Note: the PDK is modified. The flow below ran on IHP SG13G2 with a modified .lib file, in which the cells' delays, pin capacitances and power were randomly rescaled. The results are therefore not those of the original IHP SG13G2. The other PDK files (.lef, .gds, wire RC) are unchanged.

File: config.mk
export PLATFORM = ihp-sg13g2
export DESIGN_NAME = pc_unit
export DESIGN_NICKNAME = d
export VERILOG_FILES = /design/src/rtl/pc_unit_pkg.sv /design/src/rtl/pc_target_gen.sv /design/src/rtl/pc_unit.sv
export SDC_FILE = /design/constraint.sdc
export NUM_CORES = 1
export LEC_CHECK = 0
export BUFFER_PORTS_ARGS = -buffer_cell sg13g2_buf_2
export CAP_MARGIN = 15
export CORE_AREA = 18 18 239 242
export DETAILED_ROUTE_END_ITERATION = 6
export DIE_AREA = 0 0 257 260
export LIB_FILES = /design/modified/sg13g2_stdcell_typ_1p20V_25C.lib
export PLACE_DENSITY_LB_ADDON = 0.1
export SLEW_MARGIN = 20
export SYNTH_ARGS = -nofsm -noshare
export SYNTH_HDL_FRONTEND = slang
export SYNTH_HIERARCHICAL = 1
export SYNTH_SLANG_ARGS = --single-unit
File: constraint.sdc
create_clock -name clk -period 2.6 [get_ports clk]
set_input_delay 0 -clock clk [delete_from_list [all_inputs] [get_ports clk]]
set_output_delay 0 -clock clk [all_outputs]
set_load 0.05 [all_outputs]
File: src/rtl/pc_unit_pkg.sv
// Shared types and constants for the program-counter unit.
// Select encodings, FSM states and the default reset vector.
package pc_unit_pkg;

    typedef enum logic [1:0] {
        PC_SEQ  = 2'b00,
        PC_REL  = 2'b01,
        PC_JALR = 2'b10,
        PC_TRAP = 2'b11
    } pc_sel_e;

    typedef enum logic {
        ST_RUN  = 1'b0,
        ST_HALT = 1'b1
    } pc_state_e;

    localparam logic [31:0] DEF_RESET_VECTOR = 32'h0000_0000;

    // Number of low address bits that must be zero for a given alignment.
    function automatic int ialign_bits(input int ialign);
        return (ialign == 2) ? 1 : 2;
    endfunction

endpackage

File: src/rtl/pc_target_gen.sv
// Next-PC target selection and misalignment detection.
// Purely combinational; all arithmetic wraps modulo 2^XLEN.
module pc_target_gen
    import pc_unit_pkg::*;
#(
    parameter int XLEN   = 32,
    parameter int IALIGN = 4
) (
    input  logic [1:0]      i_sel,
    input  logic [XLEN-1:0] i_pc,
    input  logic [XLEN-1:0] i_imm,
    input  logic [XLEN-1:0] i_rs1,
    input  logic [XLEN-1:0] i_trap_vec,
    output logic [XLEN-1:0] o_pc_plus4,
    output logic [XLEN-1:0] o_target,
    output logic            o_misalign
);

    localparam int AB = ialign_bits(IALIGN);
    localparam logic [XLEN-1:0] FOUR = XLEN'(4);
    localparam logic [XLEN-1:0] AMASK = {{(XLEN-AB){1'b1}}, {AB{1'b0}}};

    pc_sel_e         w_sel;
    logic [XLEN-1:0] w_rel;
    logic [XLEN-1:0] w_jalr_sum;
    logic [XLEN-1:0] w_jalr;
    logic [XLEN-1:0] w_trap;

    assign w_sel      = pc_sel_e'(i_sel);
    assign o_pc_plus4 = i_pc + FOUR;
    assign w_rel      = i_pc + i_imm;
    assign w_jalr_sum = i_rs1 + i_imm;
    assign w_jalr     = {w_jalr_sum[XLEN-1:1], 1'b0};
    assign w_trap     = i_trap_vec & AMASK;

    always_comb begin
        o_target = o_pc_plus4;
        unique case (w_sel)
            PC_SEQ:  o_target = o_pc_plus4;
            PC_REL:  o_target = w_rel;
            PC_JALR: o_target = w_jalr;
            PC_TRAP: o_target = w_trap;
        endcase
    end

    // Trap vectors are force-aligned above, so they can never fault.
    assign o_misalign = (w_sel != PC_TRAP) && (|(o_target & ~AMASK));

endmodule

File: src/rtl/pc_unit.sv
// Program-counter unit: PC register, RUN/HALT FSM on misaligned
// targets, held fault address and a retired-update counter.
module pc_unit
    import pc_unit_pkg::*;
#(
    parameter int              XLEN         = 32,
    parameter logic [XLEN-1:0] RESET_VECTOR = XLEN'(DEF_RESET_VECTOR),
    parameter int              IALIGN       = 4,
    parameter int              CNT_W        = 64
) (
    input  logic             clk,
    input  logic             areset,
    input  logic             en,
    input  logic [1:0]       pc_sel,
    input  logic [XLEN-1:0]  imm,
    input  logic [XLEN-1:0]  rs1,
    input  logic [XLEN-1:0]  trap_vec,
    output logic [XLEN-1:0]  pc,
    output logic [XLEN-1:0]  pc_plus4,
    output logic             halted,
    output logic             fault,
    output logic [XLEN-1:0]  fault_addr,
    output logic [CNT_W-1:0] instret
);

    pc_state_e        r_state;
    pc_state_e        w_state_nxt;
    logic [XLEN-1:0]  r_pc;
    logic [XLEN-1:0]  r_fault_addr;
    logic [CNT_W-1:0] r_instret;

    logic [XLEN-1:0]  w_pc_plus4;
    logic [XLEN-1:0]  w_target;
    logic             w_misalign;
    logic             w_is_trap;
    logic             w_pc_we;
    logic             w_cnt_inc;
    logic             w_fault;

    pc_target_gen #(
        .XLEN   (XLEN),
        .IALIGN (IALIGN)
    ) u_tgen (
        .i_sel      (pc_sel),
        .i_pc       (r_pc),
        .i_imm      (imm),
        .i_rs1      (rs1),
        .i_trap_vec (trap_vec),
        .o_pc_plus4 (w_pc_plus4),
        .o_target   (w_target),
        .o_misalign (w_misalign)
    );

    assign w_is_trap = (pc_sel_e'(pc_sel) == PC_TRAP);

    always_ff @(posedge clk or negedge areset) begin
        if (!areset) begin
            r_state <= ST_RUN;
        end else begin
            r_state <= w_state_nxt;
        end
    end

    always_comb begin
        w_state_nxt = r_state;
        unique case (r_state)
            ST_RUN: begin
                if (en && w_misalign) begin
                    w_state_nxt = ST_HALT;
                end
            end
            ST_HALT: begin
                if (en && w_is_trap) begin
                    w_state_nxt = ST_RUN;
                end
            end
        endcase
    end

    // fault is a same-cycle strobe; gated by areset so it reads 0 in reset.
    always_comb begin
        w_pc_we   = 1'b0;
        w_cnt_inc = 1'b0;
        w_fault   = 1'b0;
        unique case (r_state)
            ST_RUN: begin
                if (en) begin
                    if (w_misalign) begin
                        w_fault = areset;
                    end else begin
                        w_pc_we   = 1'b1;
                        w_cnt_inc = !w_is_trap;
                    end
                end
            end
            ST_HALT: begin
                w_pc_we = en && w_is_trap;
            end
        endcase
    end

    always_ff @(posedge clk or negedge areset) begin
        if (!areset) begin
            r_pc <= RESET_VECTOR;
        end else if (w_pc_we) begin
            r_pc <= w_target;
        end
    end

    always_ff @(posedge clk or negedge areset) begin
        if (!areset) begin
            r_fault_addr <= '0;
        end else if (w_fault) begin
            r_fault_addr <= w_target;
        end
    end

    always_ff @(posedge clk or negedge areset) begin
        if (!areset) begin
            r_instret <= '0;
        end else if (w_cnt_inc) begin
            r_instret <= r_instret + CNT_W'(1);
        end
    end

    assign pc         = r_pc;
    assign pc_plus4   = w_pc_plus4;
    assign halted     = (r_state == ST_HALT);
    assign fault      = w_fault;
    assign fault_addr = r_fault_addr;
    assign instret    = r_instret;

endmodule

File: ihp-sg13g2_excerpts/config.mk
# Excerpt of ihp-sg13g2/config.mk
# The design's config.mk overrides what is set with ?=.
export DONT_USE_CELLS += \
sg13g2_lgcp_1 \
sg13g2_sighold \
sg13g2_slgcp_1 \
sg13g2_dfrbp_2
export IO_PLACER_V ?= Metal2
export IO_PLACER_H ?= Metal3
export MIN_ROUTING_LAYER    ?= Metal2
export MAX_ROUTING_LAYER    ?= Metal5
File: ihp-sg13g2_excerpts/tech.lef
# Excerpt of ihp-sg13g2/lef/sg13g2_tech.lef
LAYER Metal1
  TYPE ROUTING ;
  DIRECTION HORIZONTAL ;
  PITCH 0.42 ;
  WIDTH 0.16 ;
END Metal1
LAYER Metal2
  TYPE ROUTING ;
  DIRECTION VERTICAL ;
  PITCH 0.48 ;
  WIDTH 0.20 ;
END Metal2
LAYER Metal3
  TYPE ROUTING ;
  DIRECTION HORIZONTAL ;
  PITCH 0.42 ;
  WIDTH 0.20 ;
END Metal3
LAYER Metal4
  TYPE ROUTING ;
  DIRECTION VERTICAL ;
  PITCH 0.48 ;
  WIDTH 0.20 ;
END Metal4
LAYER Metal5
  TYPE ROUTING ;
  DIRECTION HORIZONTAL ;
  PITCH 0.42 ;
  WIDTH 0.20 ;
END Metal5
# Excerpt of ihp-sg13g2/lef/sg13g2_stdcell.lef
SITE CoreSite
  CLASS CORE ;
  SIZE 0.48 BY 3.78 ;
END CoreSite
File: ihp-sg13g2_excerpts/setRC.tcl
# Excerpt of ihp-sg13g2/setRC.tcl
# kohm/um and pF/um, for estimates until the routed wires are extracted.
set_layer_rc -layer Metal2 -resistance 2.53519E-03 -capacitance 1.69121E-04
set_layer_rc -layer Metal3 -resistance 1.54329E-03 -capacitance 1.82832E-04
set_layer_rc -layer Metal4 -resistance 6.31424E-04 -capacitance 1.66454E-04
set_layer_rc -layer Metal5 -resistance 6.84051E-04 -capacitance 8.57431E-05
set_wire_rc -signal -resistance 2.07259E-03 -capacitance 1.73072E-04
set_wire_rc -clock -resistance 2.48603E-03 -capacitance 1.44812E-04
File: ihp-sg13g2_excerpts/modified/cells.lib
/* modified .lib (not the original values) */
/* Excerpt of the modified library that the flow read. It holds, for a selection of cell families,
   the type with the most instances after synthesis of run 1. It also covers part of the worst setup
   path after layout of run 1. Delay tables are given for some arcs of that path, cut to the rows
   and columns near its slews and loads. Of an arc's conditions, only those that set its delay on
   the path are kept. The other tables are samples, cut to their first index points. Other cells,
   attributes and tables are omitted. */
/* /design/modified/sg13g2_stdcell_typ_1p20V_25C.lib (modified) */
library (sg13g2_stdcell_typ_1p20V_25C) {
  delay_model : table_lookup;
  capacitive_load_unit (1,pf);
  leakage_power_unit : "1pW";
  time_unit : "1ns";
  voltage_unit : "1V";
  nom_voltage : 1.2;
  power_lut_template (POWER_7x7ds1) {
    variable_1 : input_transition_time;
    variable_2 : total_output_net_capacitance;
  }
  lu_table_template (TIMING_DELAY_7x7ds1) {
    variable_1 : input_net_transition;
    variable_2 : total_output_net_capacitance;
  }
  power_lut_template (passive_POWER_7x1ds1) {
    variable_1 : input_transition_time;
  }
  cell (sg13g2_a21o_1) {
    area : 12.7008;
    pin (X) {
      direction : "output";
      function : "((A1*A2)+B1)";
      timing () {
        related_pin : "A1";
        timing_sense : positive_unate;
        timing_type : combinational;
        when : "!B1";
        cell_rise (TIMING_DELAY_7x7ds1) {
          index_1 ("0.0186, 0.0966, 0.174");
          index_2 ("0.001, 0.0234, 0.039");
          values ( \
            "0.126807, 0.237792, 0.306893", \
            "0.18313, 0.294311, 0.363378", \
            "0.223045, 0.335989, 0.40511" \
          );
        }
      }
    }
    pin (A1) {
      direction : "input";
      capacitance : 0.00230994;
    }
    pin (A2) {
      direction : "input";
      capacitance : 0.00238624;
    }
    pin (B1) {
      direction : "input";
      capacitance : 0.00223689;
    }
  }
  cell (sg13g2_a21oi_1) {
    area : 9.072;
    cell_leakage_power : 122.49;
    pin (Y) {
      direction : "output";
      function : "!((A1*A2)+B1)";
    }
    pin (A1) {
      direction : "input";
      capacitance : 0.00256183;
    }
    pin (A2) {
      direction : "input";
      capacitance : 0.00259207;
    }
    pin (B1) {
      direction : "input";
      capacitance : 0.00244655;
    }
  }
  cell (sg13g2_and2_1) {
    area : 9.072;
    cell_leakage_power : 178.893;
    pin (X) {
      direction : "output";
      function : "(A*B)";
    }
    pin (A) {
      direction : "input";
      capacitance : 0.00183064;
    }
    pin (B) {
      direction : "input";
      capacitance : 0.00182601;
    }
  }
  cell (sg13g2_and3_1) {
    area : 12.7008;
    pin (X) {
      direction : "output";
      function : "(A*B*C)";
      timing () {
        related_pin : "B";
        timing_sense : positive_unate;
        timing_type : combinational;
        cell_rise (TIMING_DELAY_7x7ds1) {
          index_1 ("0.0186, 0.0966");
          index_2 ("0.001, 0.0234, 0.039");
          values ( \
            "0.123881, 0.218215, 0.273346", \
            "0.162226, 0.257461, 0.312639" \
          );
        }
      }
    }
    pin (A) {
      direction : "input";
      capacitance : 0.00182572;
    }
    pin (B) {
      direction : "input";
      capacitance : 0.00181038;
    }
    pin (C) {
      direction : "input";
      capacitance : 0.00181619;
    }
  }
  cell (sg13g2_buf_1) {
    area : 7.2576;
    cell_leakage_power : 152.237;
    pin (X) {
      direction : "output";
      function : "A";
    }
    pin (A) {
      direction : "input";
      capacitance : 0.00169754;
    }
  }
  cell (sg13g2_buf_2) {
    area : 9.072;
    pin (X) {
      direction : "output";
      function : "A";
      timing () {
        related_pin : "A";
        timing_sense : positive_unate;
        timing_type : combinational;
        cell_rise (TIMING_DELAY_7x7ds1) {
          index_1 ("0.0186, 0.0966, 0.174, 0.3294");
          index_2 ("0.001, 0.0468");
          values ( \
            "0.0768136, 0.172897", \
            "0.128107, 0.225671", \
            "0.161294, 0.260888", \
            "0.209325, 0.314712" \
          );
        }
      }
    }
    pin (A) {
      direction : "input";
      capacitance : 0.00196444;
    }
  }
  cell (sg13g2_dfrbpq_1) {
    area : 48.9888;
    cell_leakage_power : 536.042;
    pin (Q) {
      direction : "output";
      function : "IQ";
    }
    pin (CLK) {
      direction : "input";
      capacitance : 0.00249271;
      internal_power () {
        rise_power (passive_POWER_7x1ds1) {
          index_1 ("0.0186, 0.0966, 0.174");
          values ( \
            "0.0110468, 0.0106605, 0.0106869" \
          );
        }
      }
    }
    pin (D) {
      direction : "input";
      capacitance : 0.00127766;
    }
    pin (RESET_B) {
      direction : "input";
      capacitance : 0.00457799;
    }
    ff (IQ,IQN) {
      clear : "RESET_B'";
      clocked_on : "CLK";
      next_state : "D";
    }
  }
  cell (sg13g2_dfrbpq_2) {
    area : 50.8032;
    pin (Q) {
      direction : "output";
      function : "IQ";
      timing () {
        related_pin : "CLK";
        timing_sense : non_unate;
        timing_type : rising_edge;
        cell_rise (TIMING_DELAY_7x7ds1) {
          index_1 ("0.0186, 0.0966");
          index_2 ("0.001, 0.0468, 0.078");
          values ( \
            "0.1993, 0.284702, 0.336537", \
            "0.243983, 0.329374, 0.38117" \
          );
        }
      }
    }
    pin (CLK) {
      direction : "input";
      capacitance : 0.00250115;
    }
    pin (D) {
      direction : "input";
      capacitance : 0.00128095;
    }
    pin (RESET_B) {
      direction : "input";
      capacitance : 0.00461765;
    }
    ff (IQ,IQN) {
      clear : "RESET_B'";
      clocked_on : "CLK";
      next_state : "D";
    }
  }
  cell (sg13g2_inv_1) {
    area : 5.4432;
    cell_leakage_power : 102.065;
    pin (Y) {
      direction : "output";
      function : "!(A)";
      timing () {
        related_pin : "A";
        timing_sense : negative_unate;
        timing_type : combinational;
        cell_rise (TIMING_DELAY_7x7ds1) {
          index_1 ("0.0186, 0.0966, 0.174");
          index_2 ("0.001, 0.0234, 0.039");
          values ( \
            "0.0289962, 0.119705, 0.180673", \
            "0.0561651, 0.179604, 0.243002", \
            "0.0697376, 0.227052, 0.297844" \
          );
        }
      }
    }
    pin (A) {
      direction : "input";
      capacitance : 0.00194987;
    }
  }
  cell (sg13g2_mux2_1) {
    area : 18.144;
    cell_leakage_power : 298.07;
    pin (X) {
      direction : "output";
      function : "(!S*A0)+(S*A1)";
      timing () {
        related_pin : "A1";
        timing_sense : positive_unate;
        timing_type : combinational;
        cell_fall (TIMING_DELAY_7x7ds1) {
          index_1 ("0.0186, 0.0966");
          index_2 ("0.001, 0.0234");
          values ( \
            "0.133851, 0.23704", \
            "0.177571, 0.282123" \
          );
        }
      }
      internal_power () {
        related_pin : "S";
        rise_power (POWER_7x7ds1) {
          index_1 ("0.0186, 0.0966");
          index_2 ("0.001, 0.0234, 0.039");
          values ( \
            "0.00916754, 0.00955194, 0.00957972", \
            "0.00907528, 0.0094402, 0.00949918" \
          );
        }
      }
    }
    pin (A0) {
      direction : "input";
      capacitance : 0.00183516;
    }
    pin (A1) {
      direction : "input";
      capacitance : 0.00190384;
    }
    pin (S) {
      direction : "input";
      capacitance : 0.0033332;
    }
  }
  cell (sg13g2_nand2_1) {
    area : 7.2576;
    cell_leakage_power : 110.494;
    pin (Y) {
      direction : "output";
      function : "!(A*B)";
      timing () {
        related_pin : "A";
        timing_sense : negative_unate;
        timing_type : combinational;
        cell_rise (TIMING_DELAY_7x7ds1) {
          index_1 ("0.0186, 0.0966, 0.174");
          index_2 ("0.001, 0.0234, 0.039");
          values ( \
            "0.0211277, 0.0807801, 0.120989", \
            "0.0406462, 0.120447, 0.162091", \
            "0.0503867, 0.151876, 0.198494" \
          );
        }
      }
    }
    pin (A) {
      direction : "input";
      capacitance : 0.00210673;
    }
    pin (B) {
      direction : "input";
      capacitance : 0.00217403;
    }
  }
  cell (sg13g2_nor2_1) {
    area : 7.2576;
    cell_leakage_power : 90.3866;
    pin (Y) {
      direction : "output";
      function : "!(A+B)";
      timing () {
        related_pin : "A";
        timing_sense : negative_unate;
        timing_type : combinational;
        cell_rise (TIMING_DELAY_7x7ds1) {
          index_1 ("0.0186, 0.0966, 0.174");
          index_2 ("0.001, 0.0234");
          values ( \
            "0.0570491, 0.235167", \
            "0.0892304, 0.277494", \
            "0.106716, 0.314427" \
          );
        }
      }
    }
    pin (A) {
      direction : "input";
      capacitance : 0.00285824;
    }
    pin (B) {
      direction : "input";
      capacitance : 0.00274392;
    }
  }
  cell (sg13g2_o21ai_1) {
    area : 9.072;
    cell_leakage_power : 183.628;
    pin (Y) {
      direction : "output";
      function : "!((A1+A2)*B1)";
      timing () {
        related_pin : "B1";
        timing_sense : negative_unate;
        timing_type : combinational;
        when : "(!A1 * A2)";
        cell_fall (TIMING_DELAY_7x7ds1) {
          index_1 ("0.0186, 0.0966, 0.174");
          index_2 ("0.001, 0.0234");
          values ( \
            "0.0482414, 0.198165", \
            "0.0810835, 0.26055", \
            "0.0985233, 0.31388" \
          );
        }
      }
    }
    pin (A1) {
      direction : "input";
      capacitance : 0.00232637;
    }
    pin (A2) {
      direction : "input";
      capacitance : 0.00230501;
    }
    pin (B1) {
      direction : "input";
      capacitance : 0.00221464;
    }
  }
  cell (sg13g2_or2_1) {
    area : 9.072;
    cell_leakage_power : 176.938;
    pin (X) {
      direction : "output";
      function : "(A+B)";
      timing () {
        related_pin : "A";
        timing_sense : positive_unate;
        timing_type : combinational;
        cell_rise (TIMING_DELAY_7x7ds1) {
          index_1 ("0.0186, 0.0966");
          index_2 ("0.001, 0.0234");
          values ( \
            "0.0518574, 0.112554", \
            "0.086048, 0.147226" \
          );
        }
      }
    }
    pin (A) {
      direction : "input";
      capacitance : 0.00162938;
    }
    pin (B) {
      direction : "input";
      capacitance : 0.0015161;
    }
  }
  cell (sg13g2_xnor2_1) {
    area : 14.5152;
    cell_leakage_power : 210.348;
    pin (Y) {
      direction : "output";
      function : "!(A^B)";
      timing () {
        related_pin : "B";
        timing_sense : positive_unate;
        timing_type : combinational;
        when : "A";
        cell_fall (TIMING_DELAY_7x7ds1) {
          index_1 ("0.0186, 0.0966, 0.174");
          index_2 ("0.001, 0.0234");
          values ( \
            "0.0625877, 0.141975", \
            "0.0904435, 0.17193", \
            "0.108531, 0.191024" \
          );
        }
      }
      internal_power () {
        related_pin : "B";
        rise_power (POWER_7x7ds1) {
          index_1 ("0.0186, 0.0966");
          index_2 ("0.001, 0.0234");
          values ( \
            "0.00668191, 0.00665414", \
            "0.00639867, 0.0065311" \
          );
        }
      }
    }
    pin (A) {
      direction : "input";
      capacitance : 0.00517205;
    }
    pin (B) {
      direction : "input";
      capacitance : 0.00468125;
    }
  }
}
(results with the modified .lib)
# ---- Yosys cells after proc, flatten, opt, wreduce, memory -nomap -nowiden
# Index checks and enable logic that the tools add are counted.
dict set report word_totals {
  register_bits 129
  in_bits 101
}
dict set report classes {
  addsub 4
  n_eq_ne 4
  n_mux 13
  bitwise 1
  reduce_logical 6
}
# operator n
set ops {}
lappend ops {{$pmux W32 S4} 1}
lappend ops {{$add A32 B32 Y32} 2}
lappend ops {{$add A64 B1 Y64 const B} 1}
lappend ops {{$add A32 B3 Y32 const B} 1}
lappend ops {{$mux W1} 10}
lappend ops {{$eq A2 B2 Y1 const B} 2}
lappend ops {{$pmux W1 S2} 2}
lappend ops {{$logic_and A1 B1 Y1} 3}
lappend ops {{$eq A2 B1 Y1 const B} 1}
lappend ops {{$logic_not A2 Y1} 1}
lappend ops {{$ne A2 B2 Y1 const B} 1}
lappend ops {{$reduce_or A2 Y1} 1}
lappend ops {{$logic_not A1 Y1} 1}
lappend ops {{$not A1 Y1} 1}

# ---- Depth between registers and ports, before layout
# Gate-level depths: netlist of run 1.
dict set report depth {
  ltp_word 7
  depth_mapped 16
}

# ---- Cells and area by module
# Netlist of run 1, hierarchy kept.
# module instances cells_per_inst area_each_um2 seq_area_each_um2
set modules_own_cells {}
lappend modules_own_cells {pc_unit 1 424 10187.9 6319.6}
lappend modules_own_cells {pc_target_gen 1 801 8670.5 0.0}

# ---- Least setup slack after synthesis of run 1
# OpenSTA, ideal clock, no wires.
dict set report synth_timing {
  path_type {reg-to-reg}
  from {register r_pc[3] (netlist: pc[3])}
  to {register r_pc[30] (netlist: pc[30])}
  setup_ns 0.150
  arrival_ns 3.261
  required_ns 2.450
  path_slack_ns -0.811
  stages_incl_launch_ff 17
  period_less_slack_ns 3.411
  path_cell_list {dfrbpq_1 -> buf_2 -> and4_1 -> buf_1 -> nand4_1 -> nor4_1 -> and3_1 -> buf_1 -> and2_1 -> buf_1 -> nand4_1 -> nor2_1 -> xor2_1 -> a21oi_1 -> nand4_1 -> and4_1 -> mux2_1}
}
dict set report synth_via {
  elab_chain_len 2
  elab_cells_between_ends 3
  cone_classes {2 x add/sub; 1 x mux}
}
# element line_no
set synth_lines {}
lappend synth_lines {{start: declaration} pc_unit.sv:28} ;# logic [XLEN-1:0] r_pc;
lappend synth_lines {{start signal: assignment} pc_unit.sv:106} ;# r_pc <= w_target;
lappend synth_lines {{$add A32 B3 Y32} pc_target_gen.sv:30} ;# assign o_pc_plus4 = i_pc + FOUR;
lappend synth_lines {{via pc_plus4[30]} pc_unit.sv:19} ;# output logic [XLEN-1:0] pc_plus4,
lappend synth_lines {{$pmux W32 S4} pc_target_gen.sv:38} ;# unique case (w_sel)
lappend synth_lines {{via w_target[30]} pc_unit.sv:33} ;# logic [XLEN-1:0] w_target;
# The timed path passes the listed nets, and every way through them passes these cells.
# A chain may end at the register's enable or synchronous reset.

# ---- Worst setup path in the final report of run 1
dict set report layout_timing {
  from {register r_pc[0] (netlist: pc[0])}
  to {register r_fault_addr[24] (netlist: fault_addr[24])}
}
dict set report layout_via {
  elab_cells_between_ends 8
  cone_classes {2 x add/sub; 4 x mux; 2 x reduce/logical}
}
# element line_no
set layout_lines {}
lappend layout_lines {{$add A32 B32 Y32 or $add A32 B3 Y32 (tied branches)} {pc_target_gen.sv:31, pc_target_gen.sv:30}}
lappend layout_lines {{$pmux W32 S4 *} pc_target_gen.sv:38}
lappend layout_lines {{via w_target[24]} pc_unit.sv:33}
lappend layout_lines {{end signal: assignment} pc_unit.sv:114} ;# r_fault_addr <= w_target;
lappend layout_lines {{end: declaration} pc_unit.sv:29} ;# logic [XLEN-1:0] r_fault_addr;
# Mark *: on every way through the listed nets, which the timed path passes. The rest lies on a longest branch.

# ---- Cells and area after synthesis of run 1, for the excerpt's cell types
# cell n area_um2
set synth_cells_by_type {}
lappend synth_cells_by_type {xnor2_1 140 2032.1}
lappend synth_cells_by_type {dfrbpq_1 129 6319.6}
lappend synth_cells_by_type {buf_1 116 841.9}
lappend synth_cells_by_type {o21ai_1 81 734.8}
lappend synth_cells_by_type {nand2_1 76 551.6}
lappend synth_cells_by_type {nor2_1 72 522.5}
lappend synth_cells_by_type {mux2_1 69 1251.9}
lappend synth_cells_by_type {inv_1 55 299.4}
lappend synth_cells_by_type {a21oi_1 45 408.2}
lappend synth_cells_by_type {a21o_1 27 342.9}
lappend synth_cells_by_type {or2_1 27 244.9}
lappend synth_cells_by_type {and2_1 26 235.9}
lappend synth_cells_by_type {buf_2 18 163.3}
lappend synth_cells_by_type {and3_1 14 177.8}
lappend synth_cells_by_type {{types not in the excerpt (21)} 330 4731.4}
lappend synth_cells_by_type {{all cells} 1225 18858.3}

# ---- Cell delays on the worst setup path of the routed design of run 1
# Loads are pin plus wire capacitance. Wire resistance can move a delay away from a plain table lookup.
dict set report layout_path_start {
  path_type {reg-to-reg}
  launch_clock_arrival_ns 0.4715
}
# cell arc edges wire_delay_in_ns input_slew_ns fanout load_cap_pF cell_delay_ns out_arrival_ns
set layout_arcs {}
lappend layout_arcs {dfrbpq_2 CLK->Q rise->rise 0.0000 0.0341 3 0.0102 0.2254 0.6969}
lappend layout_arcs {buf_1 A->X rise->rise 0.0000 0.0418 1 0.0064 0.1034 0.8004}
lappend layout_arcs {and3_1 B->X rise->rise 0.0001 0.0490 1 0.0058 0.1592 0.9596}
lappend layout_arcs {a21oi_2 B1->Y rise->fall 0.0000 0.0531 2 0.0057 0.0556 1.0152}
lappend layout_arcs {a221oi_1 A2->Y fall->rise 0.0001 0.0694 1 0.0032 0.2486 1.2639}
lappend layout_arcs {buf_2 A->X rise->rise 0.0000 0.1740 2 0.0125 0.1862 1.4502}
lappend layout_arcs {o21ai_1 A2->Y rise->fall 0.0003 0.0576 2 0.0130 0.1649 1.6154}
lappend layout_arcs {a21oi_2 A1->Y fall->rise 0.0002 0.1824 4 0.0278 0.2734 1.8891}
lappend layout_arcs {buf_2 A->X rise->rise 0.0010 0.2293 3 0.0144 0.2082 2.0982}
lappend layout_arcs {buf_1 A->X rise->rise 0.0002 0.0649 1 0.0030 0.1031 2.2015}
lappend layout_arcs {a21o_1 A1->X rise->rise 0.0000 0.0328 2 0.0074 0.1688 2.3703}
lappend layout_arcs {a21o_1 B1->X rise->rise 0.0001 0.0710 2 0.0070 0.1473 2.5177}
lappend layout_arcs {buf_2 A->X rise->rise 0.0001 0.0705 2 0.0105 0.1309 2.6487}
lappend layout_arcs {a21o_1 A2->X rise->rise 0.0002 0.0468 1 0.0033 0.1634 2.8122}
lappend layout_arcs {o21ai_1 B1->Y rise->fall 0.0000 0.0504 1 0.0073 0.1073 2.9195}
lappend layout_arcs {xnor2_1 B->Y fall->fall 0.0001 0.1138 1 0.0028 0.1009 3.0205}
lappend layout_arcs {mux4_1 A1->X fall->fall 0.0000 0.0390 2 0.0070 0.2638 3.2843}
lappend layout_arcs {mux2_1 A1->X fall->fall 0.0001 0.0777 1 0.0035 0.1788 3.4632}
dict set report layout_capture {
  arrival_ns 3.4632
  required_ns 2.9343
  path_slack_ns -0.5289
}

(results with the modified .lib)
==> results.json, run 1 <==
{
  "status": "finished, violations left",
  "violations": "max-fanout violations, negative setup slack",
  "crit_path_max_fanout": 4,
  "wl_per_cell_microns": 28.3,
  "clock_skew_ps": 14.9,
  "finalCriticalPeriod_ps": 3130,
  "core_sq_um": 49100,
  "rows": 59,
  "synth_nets": 1326,
  "n_antenna_cell": 0,
  "final_cell_mix": "289 x buf_2, 286 x buf_1, 140 x xnor2_1, 123 x dfrbpq_1, 81 x o21ai_1",
  "antenna_found_initial": 0,
  "first_pass_iters": 5,
  "vias_per_cell": 5.80,
  "cp-startpoint": "pc[0]",
  "fin_crit_sh": 1.20,
  "slew_headroom": 0.813,
  "die_x_microns": 257,
  "yosys.area.top_type": "dfrbpq_1",
  "final_antenna_net_count": 0,
  "cts_tree": "done",
  "rsz0062_at_grt": "true",
  "place.gp.congestion": 0.536,
  "critical_path.top_delay_family": "compound AO/OA/AOI/OAI gates",
  "worstSetupPathType": "reg2reg",
  "ios": 263,
  "grt_pass1_vias": 10548,
  "setup_slack_ps": -529,
  "synth_cell_types": 35,
  "crit_buf_inv": 5,
  "tightest_slew_ps": 470,
  "cts_inserted_buffers": 49,
  "drive_gt1_frac": 0.238,
  "setup.worst_path.start_class": "flop",
  "cellPowerDensity_nw_per_um2": 498,
  "nets": 1842,
  "dieHeight_microns": 260,
  "cts-root-buf": "buf_8",
  "clk_pin_slew_ps": 40,
  "crit_chain": "buf_1, and3_1, a21oi_2, a221oi_1, buf_2, o21ai_1, a21oi_2, buf_2, buf_1, a21o_1, a21o_1, buf_2, a21o_1, o21ai_1, xnor2_1, mux4_1, mux2_1",
  "hold_path.class": "in2reg",
  "drv_fanout": 1,
  "syn-instance-count": 1225,
  "crit_path_end_kind": "flop",
  "critical_path_arrival_ps": 3460,
  "io_buffer_count": 260,
  "grt_overflow": 0,
  "timing.rr.start": "pc[0]",
  "route.metal3.wl_microns": 22100,
  "drt-initial-drc-count": 503,
  "yosys.area.top_type_share": 0.335,
  "grt_util_all_layers": 0.0959,
  "dr_total_vias": 10104,
  "ir_drop_mv": 14.5,
  "finalSetupViolations": 40,
  "final_common_cell": "buf_2",
  "cp_slowest_cell": "a21oi_2",
  "maxCapViolCount": 0,
  "hpwlAfterDp_microns": 40100,
  "htree_levels": 5,
  "synth_area_leaders": "dfrbpq_1 34%, xnor2_1 11%, mux2_1 6.6%",
  "die-area_sq_um": 66800,
  "drcViolationCount": 0,
  "wl_metal4_microns": 799,
  "cpPeakStageDelay_ps": 270,
  "design_area_sq_um": 24700,
  "whs_ps": 22.0,
  "drt-total-wl_microns": 49300,
  "synth_area_sq_um": 18900,
  "metal2_length_microns": 26500,
  "grt_first_pass_wirelength_microns": 74400,
  "well_tap_count": 0,
  "min_from": "trap_vec[26]",
  "slew_violations": 0,
  "ys_ff_latch": 129,
  "fin_tns_setup_ps": -12170,
  "required_ps": 2930,
  "syn_area_per_cell_sq_um": 15.4,
  "area_delta_synth_final_pct": 31.0,
  "clock_path_buffers": 3,
  "fillers": 2924,
  "timing.fmax_mhz": 320,
  "leakage_uw": 1.82,
  "hold_violations": 0,
  "final_core_util": 0.503,
  "clk_latency_ps": 480,
  "clock-sinks": 129,
  "dp_slack_ps": -544,
  "yosysWarnings": 4,
  "dpl_cell_area_sq_um": 22300,
  "grt_max_degree": 17,
  "start_util": 0.384,
  "ys_seq_area_frac": 0.335
}
-- worst reg2reg max path, stage delays in order (launching register included) --
cell	delay, ps
dfrbpq_2	230
buf_1	100
and3_1	160
a21oi_2	60
a221oi_1	250
buf_2	190
o21ai_1	170
a21oi_2	270
buf_2	210
buf_1	100
a21o_1	170
a21o_1	150
buf_2	130
a21o_1	160
o21ai_1	110
xnor2_1	100
mux4_1	260
mux2_1	180
-- routing by layer --
layer | share of wire | track usage
Metal3 | 0.45 | 0.156
Metal2 | 0.54 | 0.235
Metal5 | 0 | 0
Metal4 | 0.016 | 0.000127
-- area by class of cell --
type	count	area (sq um)	share of cell area
multi-input combinational	897	11100	0.450
sequential	129	6330	0.256
timing repair buffer	609	5420	0.219
clock buffer	52	1530	0.0620
inverter	55	299	0.0121
-- final timing paths --
check	to	slack [ps]	depth (start not counted)
worst max register to register	fault_addr[24]	-530	17
worst min register to register	instret[63]	300	1
min in group asynchronous	instret[54]	390	2
worst min-delay path	fault_addr[26]	20	3
max in group asynchronous	fault_addr[1]	980	6
worst max-delay path	fault_addr[24]	-530	17
-- cell families (layout without fill, tap and decap cells) --
group,after synthesis,count (layout),share of synthesized area
buf+inv,199,716,0.0821
mux,93,93,0.115
compound gates,188,188,0.103
flops,129,129,0.335
simple gates,405,405,0.203
xor+xnor,211,211,0.162
-- registers in the layout, indices dropped and copies added (netlist names) --
name,count
pc,32
halted,1
instret,64
fault_addr,32
-- stage by stage --
step,instances,total power [uW]
2_1_floorplan,1225,7090
3_5_place_dp,1648,8790
5_1_grt,1742,12900
4_1_cts,1729,12200
6_report,1742,12300
3_3_place_gp,1648,8760
-- synthesized netlist by cell type --
master      n
nand2_2     1
and2_1     26
inv_1      55
nand2b_1   11
nor2b_1     9
buf_1     116
nand2_1    76
o21ai_1    81
mux2_1     69
and3_1     14
dfrbpq_1  129
buf_16      2
xnor2_1   140
mux4_1     24
a22oi_1    15
nor4_2      6
nand4_1    42
buf_4       4
a21o_1     27
a21oi_1    45
or3_1       6
and4_1     12
nand3b_1    7
nor2_1     72
buf_8       4
nand3_1    47
or2_1      27
nor4_1      9
xor2_1     71
nor3_1     28
a221oi_1   17
buf_2      18
or4_1       2
nor3_2     10
a21oi_2     3
-- what timing repair did --
action / 4_1_cts / 5_1_grt
hold buffers: 12 / 0
endpoints found under the setup margin: 46 / 85
pin swaps: 26 / 36
hold endpoints to repair: 21 / 0
resized for setup: 43 / 46
setup buffers: 21 / 22
-- power by group --
part | switching (uW) | internal, uW
Sequential | 247 | 3390
Clock | 716 | 2400
Combinational | 3000 | 2550
Note: power is estimated with default switching activity, not from simulation.
==> run 2: changes to the inputs <==
--- a/config.mk
+++ b/config.mk
@@ -7,9 +7,9 @@
 export LEC_CHECK = 0
 export BUFFER_PORTS_ARGS = -buffer_cell sg13g2_buf_2
 export CAP_MARGIN = 15
-export CORE_AREA = 18 18 239 242
+export CORE_AREA = 18 18 216 268
 export DETAILED_ROUTE_END_ITERATION = 6
-export DIE_AREA = 0 0 257 260
+export DIE_AREA = 0 0 234 286
 export LIB_FILES = /design/modified/sg13g2_stdcell_typ_1p20V_25C.lib
 export PLACE_DENSITY_LB_ADDON = 0.1
 export SLEW_MARGIN = 20
(results with the modified .lib)
==> run 2 against run 1 <==
  * The run ends with negative hold slack, max-fanout violations, negative setup slack unresolved
  * Sequential share of layout area shrank 0.22 points
  * Sequential power is essentially flat
  * Register-to-register slack got worse by 60 ps
  * Utilization grew 1.0 points
  * Fmax is 1.8% lower
  * Design area is 0.85% higher
  * Combinational power increased by 2%
  * Worst setup slack got worse by 56 ps
  * Count of clock-buffer cells in the layout grew 1
  * First-iteration DRC count is 29% higher
  * Final cell count increased by 1.1%
  * Non-clock buffer count rose by 19
  * Highest routed layer unchanged
==> results.json, run 2 (synthesis results as in run 1) <==
{
  "die_x_microns": 234,
  "clk_pin_slew_ps": 40,
  "setup_slack_ps": -585,
  "vias_per_cell": 5.77,
  "first_pass_iters": 5,
  "slew_violations": 0,
  "finalCriticalPeriod_ps": 3180,
  "design_area_sq_um": 24900,
  "wl_per_cell_microns": 28.2,
  "hold_violations": 1,
  "holdPathStages": 4,
  "fillers": 2919,
  "violations": "negative hold slack, max-fanout violations, negative setup slack",
  "dieHeight_microns": 286,
  "slew_headroom": 0.786,
  "drive_gt1_frac": 0.237,
  "io_buffer_count": 260,
  "clk_latency_ps": 490,
  "final_antenna_net_count": 0,
  "r2r_end": "fault_addr[29]",
  "min_from": "pc_sel[0]",
  "place.gp.congestion": 0.548,
  "drcViolationCount": 0,
  "finalSetupViolations": 53,
  "grt_overflow": 0,
  "die-area_sq_um": 66900,
  "drt-initial-drc-count": 650,
  "final_cell_mix": "299 x buf_1, 290 x buf_2, 140 x xnor2_1, 124 x dfrbpq_1, 81 x o21ai_1",
  "well_tap_count": 0,
  "antenna_found_initial": 0,
  "n_antenna_cell": 0,
  "ir_drop_mv": 11.6,
  "required_ps": 2940,
  "tightest_slew_ps": 537,
  "grt_max_degree": 17,
  "final_common_cell": "buf_1",
  "regToRegSetupSlack_ps": -580,
  "rows": 65,
  "crit_path_max_fanout": 5,
  "clock-sinks": 129,
  "worstSetupPathType": "reg2reg",
  "clock_skew_ps": 8.07,
  "core_sq_um": 48600,
  "cts_tree": "done",
  "rsz0062_at_grt": "true",
  "drt-total-wl_microns": 49800,
  "htree_levels": 5,
  "stdcell_count": 1762,
  "critical_path_arrival_ps": 3530,
  "grt_pass1_vias": 10442,
  "place_inst": 1651,
  "dr_total_vias": 10160,
  "area_delta_synth_final_pct": 32.2,
  "cts-root-buf": "buf_8",
  "drv_fanout": 1,
  "final_core_util": 0.513,
  "ios": 263,
  "grt_first_pass_wirelength_microns": 73700,
  "nets": 1861,
  "fin_crit_sh": 1.22,
  "hold_path.class": "in2reg",
  "crit_path_end_kind": "flop",
  "hold_end": "instret[0]",
  "timing.fmax_mhz": 314,
  "cellPowerDensity_nw_per_um2": 498,
  "hpwlAfterDp_microns": 40300,
  "grt_util_all_layers": 0.0965,
  "r2r_cells": 16,
  "status": "finished, violations left",
  "clock_path_buffers": 3,
  "cts_inserted_buffers": 49,
  "dpl_cell_area_sq_um": 22300,
  "timing.rr.start": "pc[0]",
  "maxCapViolCount": 0,
  "setup.worst_path.start_class": "flop",
  "start_util": 0.388,
  "leakage_uw": 1.77,
  "largest_reg_flops": 64,
  "whs_ps": -9.36
}
[run 2: worst max-delay path, stage by stage (launching register included)]
cell	delay, ps
dfrbpq_2	220
a21o_1	170
a21oi_2	100
a221oi_1	270
buf_2	200
o21ai_1	90
buf_2	180
a21oi_2	230
a21oi_2	160
a221oi_1	360
buf_2	230
buf_2	120
or4_1	80
nand4_1	150
o21ai_1	190
nand3b_1	110
mux2_1	170
[run 2: area by class of cell]
type | count | area (sq um) | area share
flip-flops and latches | 129 | 6330 | 0.254
multi-input cells | 897 | 11100 | 0.446
repair buffers | 628 | 5630 | 0.226
clock buffers | 53 | 1540 | 0.0618
inverters | 55 | 299 | 0.0120
[run 2: worst max-delay path by stage]
stage / start / endpoint / slack [ps] / cells after the start
after global routing: pc[0] / pc[29] / -860 / 16
after global placement: imm[0] / pc[30] / -520 / 14
after detailed placement: imm[0] / pc[30] / -580 / 14
after CTS: pc[0] / pc[29] / -520 / 16
final: pc[0] / fault_addr[29] / -580 / 16
after floorplan: pc[3] / pc[30] / -440 / 16
[run 2: what timing repair did]
action / in CTS / in global routing
endpoints found under the setup margin: 52 / 89
setup buffers: 42 / 19
hold buffers: 17 / 0
gates resized for setup: 47 / 47
pin swaps: 28 / 28
hold endpoints to repair: 29 / 0
gates cloned: 0 / 0
[run 2: power breakdown]
| part | switching [uW] | internal, uW | total, uW |
|---|---|---|---|
| clock | 692 | 2400 | 3100 |
| sequential | 246 | 3390 | 3630 |
| combinational | 3030 | 2650 | 5680 |
[run 2: routing by layer]
layer   wire length, microns  vias up  GRT usage
Metal5                     0        -          0
Metal3                 21500      206      0.149
Metal2                 26700     4586      0.243
Metal1                     -     5368          -
Metal4                  1560        0    0.00416
[run 2: through the flow]
| step | power, uW | setup TNS [ps] | worst slack (ps) |
|---|---|---|---|
| finish | 12400 | -15330 | -585 |
| CTS | 12300 | -14540 | -523 |
| floorplan | 7090 | -6010 | -442 |
| global route | 13000 | -28470 | -858 |
| global placement | 8790 | -12680 | -519 |
| detailed placement | 8810 | -14110 | -580 |
==> run 3: changes to the inputs <==
--- a/config.mk
+++ b/config.mk
@@ -8,6 +8,7 @@
 export BUFFER_PORTS_ARGS = -buffer_cell sg13g2_buf_2
 export CAP_MARGIN = 15
 export CORE_AREA = 18 18 216 268
+export CTS_BUF_LIST = sg13g2_buf_4 sg13g2_buf_8
 export DETAILED_ROUTE_END_ITERATION = 6
 export DIE_AREA = 0 0 234 286
 export LIB_FILES = /design/modified/sg13g2_stdcell_typ_1p20V_25C.lib
(results with the modified .lib)
==> run 3 against run 2 <==
  * The run ends with max-fanout violations, negative setup slack unresolved
  * Final cell count down 1.6%
  * Clock power is 22% lower
  * Utilization down 1.5 points
  * Critical path depth is the same
  * Combinational power down 2%
  * Critical path type unchanged
  * Highest routed layer is now Metal5
==> results.json, run 3 (synthesis results as in run 1) <==
{
  "status": "finished, violations left",
  "violations": "max-fanout violations, negative setup slack",
  "core_sq_um": 48600,
  "cts_inserted_buffers": 49,
  "fin_crit_sh": 1.21,
  "drv_fanout": 1,
  "drive_gt1_frac": 0.239,
  "rows": 65,
  "hold_path.class": "in2reg",
  "clock_skew_ps": 11.3,
  "critical_path_arrival_ps": 3410,
  "start_util": 0.388,
  "grt_pass1_vias": 10276,
  "place.gp.congestion": 0.548,
  "cts_tree": "done",
  "largest_reg_flops": 64,
  "whs_ps": 44.9,
  "n_antenna_cell": 0,
  "clock_path_buffers": 3,
  "final_core_util": 0.498,
  "drt-initial-drc-count": 643,
  "area_delta_synth_final_pct": 28.2,
  "finalSetupViolations": 50,
  "crit_buf_inv": 4,
  "finalCriticalPeriod_ps": 3130,
  "wl_per_cell_microns": 28.3,
  "die-area_sq_um": 66900,
  "grt_max_degree": 17,
  "vias_per_cell": 5.76,
  "grt_util_all_layers": 0.0949,
  "io_buffer_count": 260,
  "timing.fmax_mhz": 319,
  "cellPowerDensity_nw_per_um2": 480,
  "setup.worst_path.start_class": "flop",
  "leakage_uw": 1.79,
  "hold_violations": 0,
  "well_tap_count": 0,
  "slew_violations": 0,
  "die_x_microns": 234,
  "dr_total_vias": 9976,
  "slew_headroom": 0.778,
  "critical_path.top_delay_family": "compound AO/OA/AOI/OAI gates",
  "setup_slack_ps": -535,
  "maxCapViolCount": 0,
  "cp_slowest_cell": "a221oi_1",
  "drt-total-wl_microns": 49000,
  "nets": 1832,
  "hpwlAfterDp_microns": 40300,
  "dieHeight_microns": 286,
  "crit_chain": "a21o_1, a21oi_2, a221oi_1, buf_2, o21ai_1, buf_2, a21oi_2, a21oi_2, a221oi_1, buf_2, buf_2, or4_1, nand4_1, o21ai_1, nand3b_1, mux2_1",
  "crit_path_end_kind": "flop",
  "grt_overflow": 0,
  "power_uw": 11600,
  "tightest_slew_ps": 556,
  "htree_levels": 5,
  "final_common_cell": "buf_2",
  "required_ps": 2870,
  "cts-root-buf": "buf_8",
  "clk_pin_slew_ps": 40,
  "clk_latency_ps": 420,
  "drcViolationCount": 0,
  "final_antenna_net_count": 0,
  "clock-sinks": 129,
  "crit_top_cell": "buf_2",
  "first_pass_iters": 5,
  "antenna_found_initial": 0,
  "final_cell_mix": "289 x buf_2, 287 x buf_1, 140 x xnor2_1, 124 x dfrbpq_1, 81 x o21ai_1",
  "fillers": 2978,
  "crit_path_max_fanout": 5,
  "rsz0062_at_grt": "true",
  "ir_drop_mv": 8.43,
  "ios": 263,
  "worstSetupPathType": "reg2reg",
  "cpPeakStageDelay_ps": 350,
  "grt_first_pass_wirelength_microns": 72400
}
[run 3: area by class of cell]
class                           count  area (sq um)  share of cell area
Inverter                           55           299              0.0124
Multi-Input combinational cell    897         11100               0.461
Clock inverter                      3          16.3            0.000675
Clock buffer                       50          1170              0.0484
Sequential cell                   129          6330               0.262
Timing Repair Buffer              599          5220               0.216
[run 3: final timing paths]
check / cells after the start / to / slack, ps / startpoint
worst min register to register: 1 / instret[63] / 300 / instret[63]
worst min-delay path: 4 / instret[0] / 40 / pc_sel[1]
worst max-delay path: 16 / fault_addr[29] / -530 / pc[0]
worst max register to register: 16 / fault_addr[29] / -530 / pc[0]
min in group asynchronous: 2 / pc[12] / 150 / areset
max in group asynchronous: 5 / fault_addr[23] / 1470 / areset
[run 3: power by group]
part / internal (uW) / switching (uW) / total [uW]
clock network: 1810 / 627 / 2430
registers: 3390 / 247 / 3630
logic: 2540 / 3000 / 5540
total: 7730 / 3880 / 11600
[run 3: metrics by stage]
| step | setup TNS, ps | std cells | area [sq um] | setup slack (ps) |
|---|---|---|---|---|
| final | -13200 | 1733 | 24200 | -535 |
| after global routing | -26890 | 1733 | 24200 | -843 |
| after CTS | -13030 | 1719 | 23800 | -527 |
| after detailed placement | -14110 | 1651 | 22300 | -580 |
| after global placement | -12680 | 1651 | 22300 | -519 |
| after floorplan | -6010 | 1225 | 19000 | -442 |
[run 3: repair_timing]
action | 4_1_cts | 5_1_grt
setup buffers | 14 | 19
resized for setup | 37 | 47
setup endpoints to repair | 50 | 87
pin swaps | 28 | 25
hold endpoints to repair | 1 | 0
hold buffers | 2 | 0
[run 3: worst reg2reg max path, stage by stage (launching register included)]
cell	delay [ps]
dfrbpq_2	220
a21o_1	170
a21oi_2	100
a221oi_1	260
buf_2	190
o21ai_1	90
buf_2	170
a21oi_2	220
a21oi_2	160
a221oi_1	350
buf_2	220
buf_2	120
or4_1	80
nand4_1	150
o21ai_1	190
nand3b_1	110
mux2_1	170
[run 3: layer usage]
metal / wire (microns) / vias to the layer above / track usage
Metal1: - / 5313 / -
Metal2: 26300 / 4495 / 0.236
Metal3: 21300 / 164 / 0.149
Metal4: 1380 / 4 / 0.00351
Metal5: 26 / - / 0
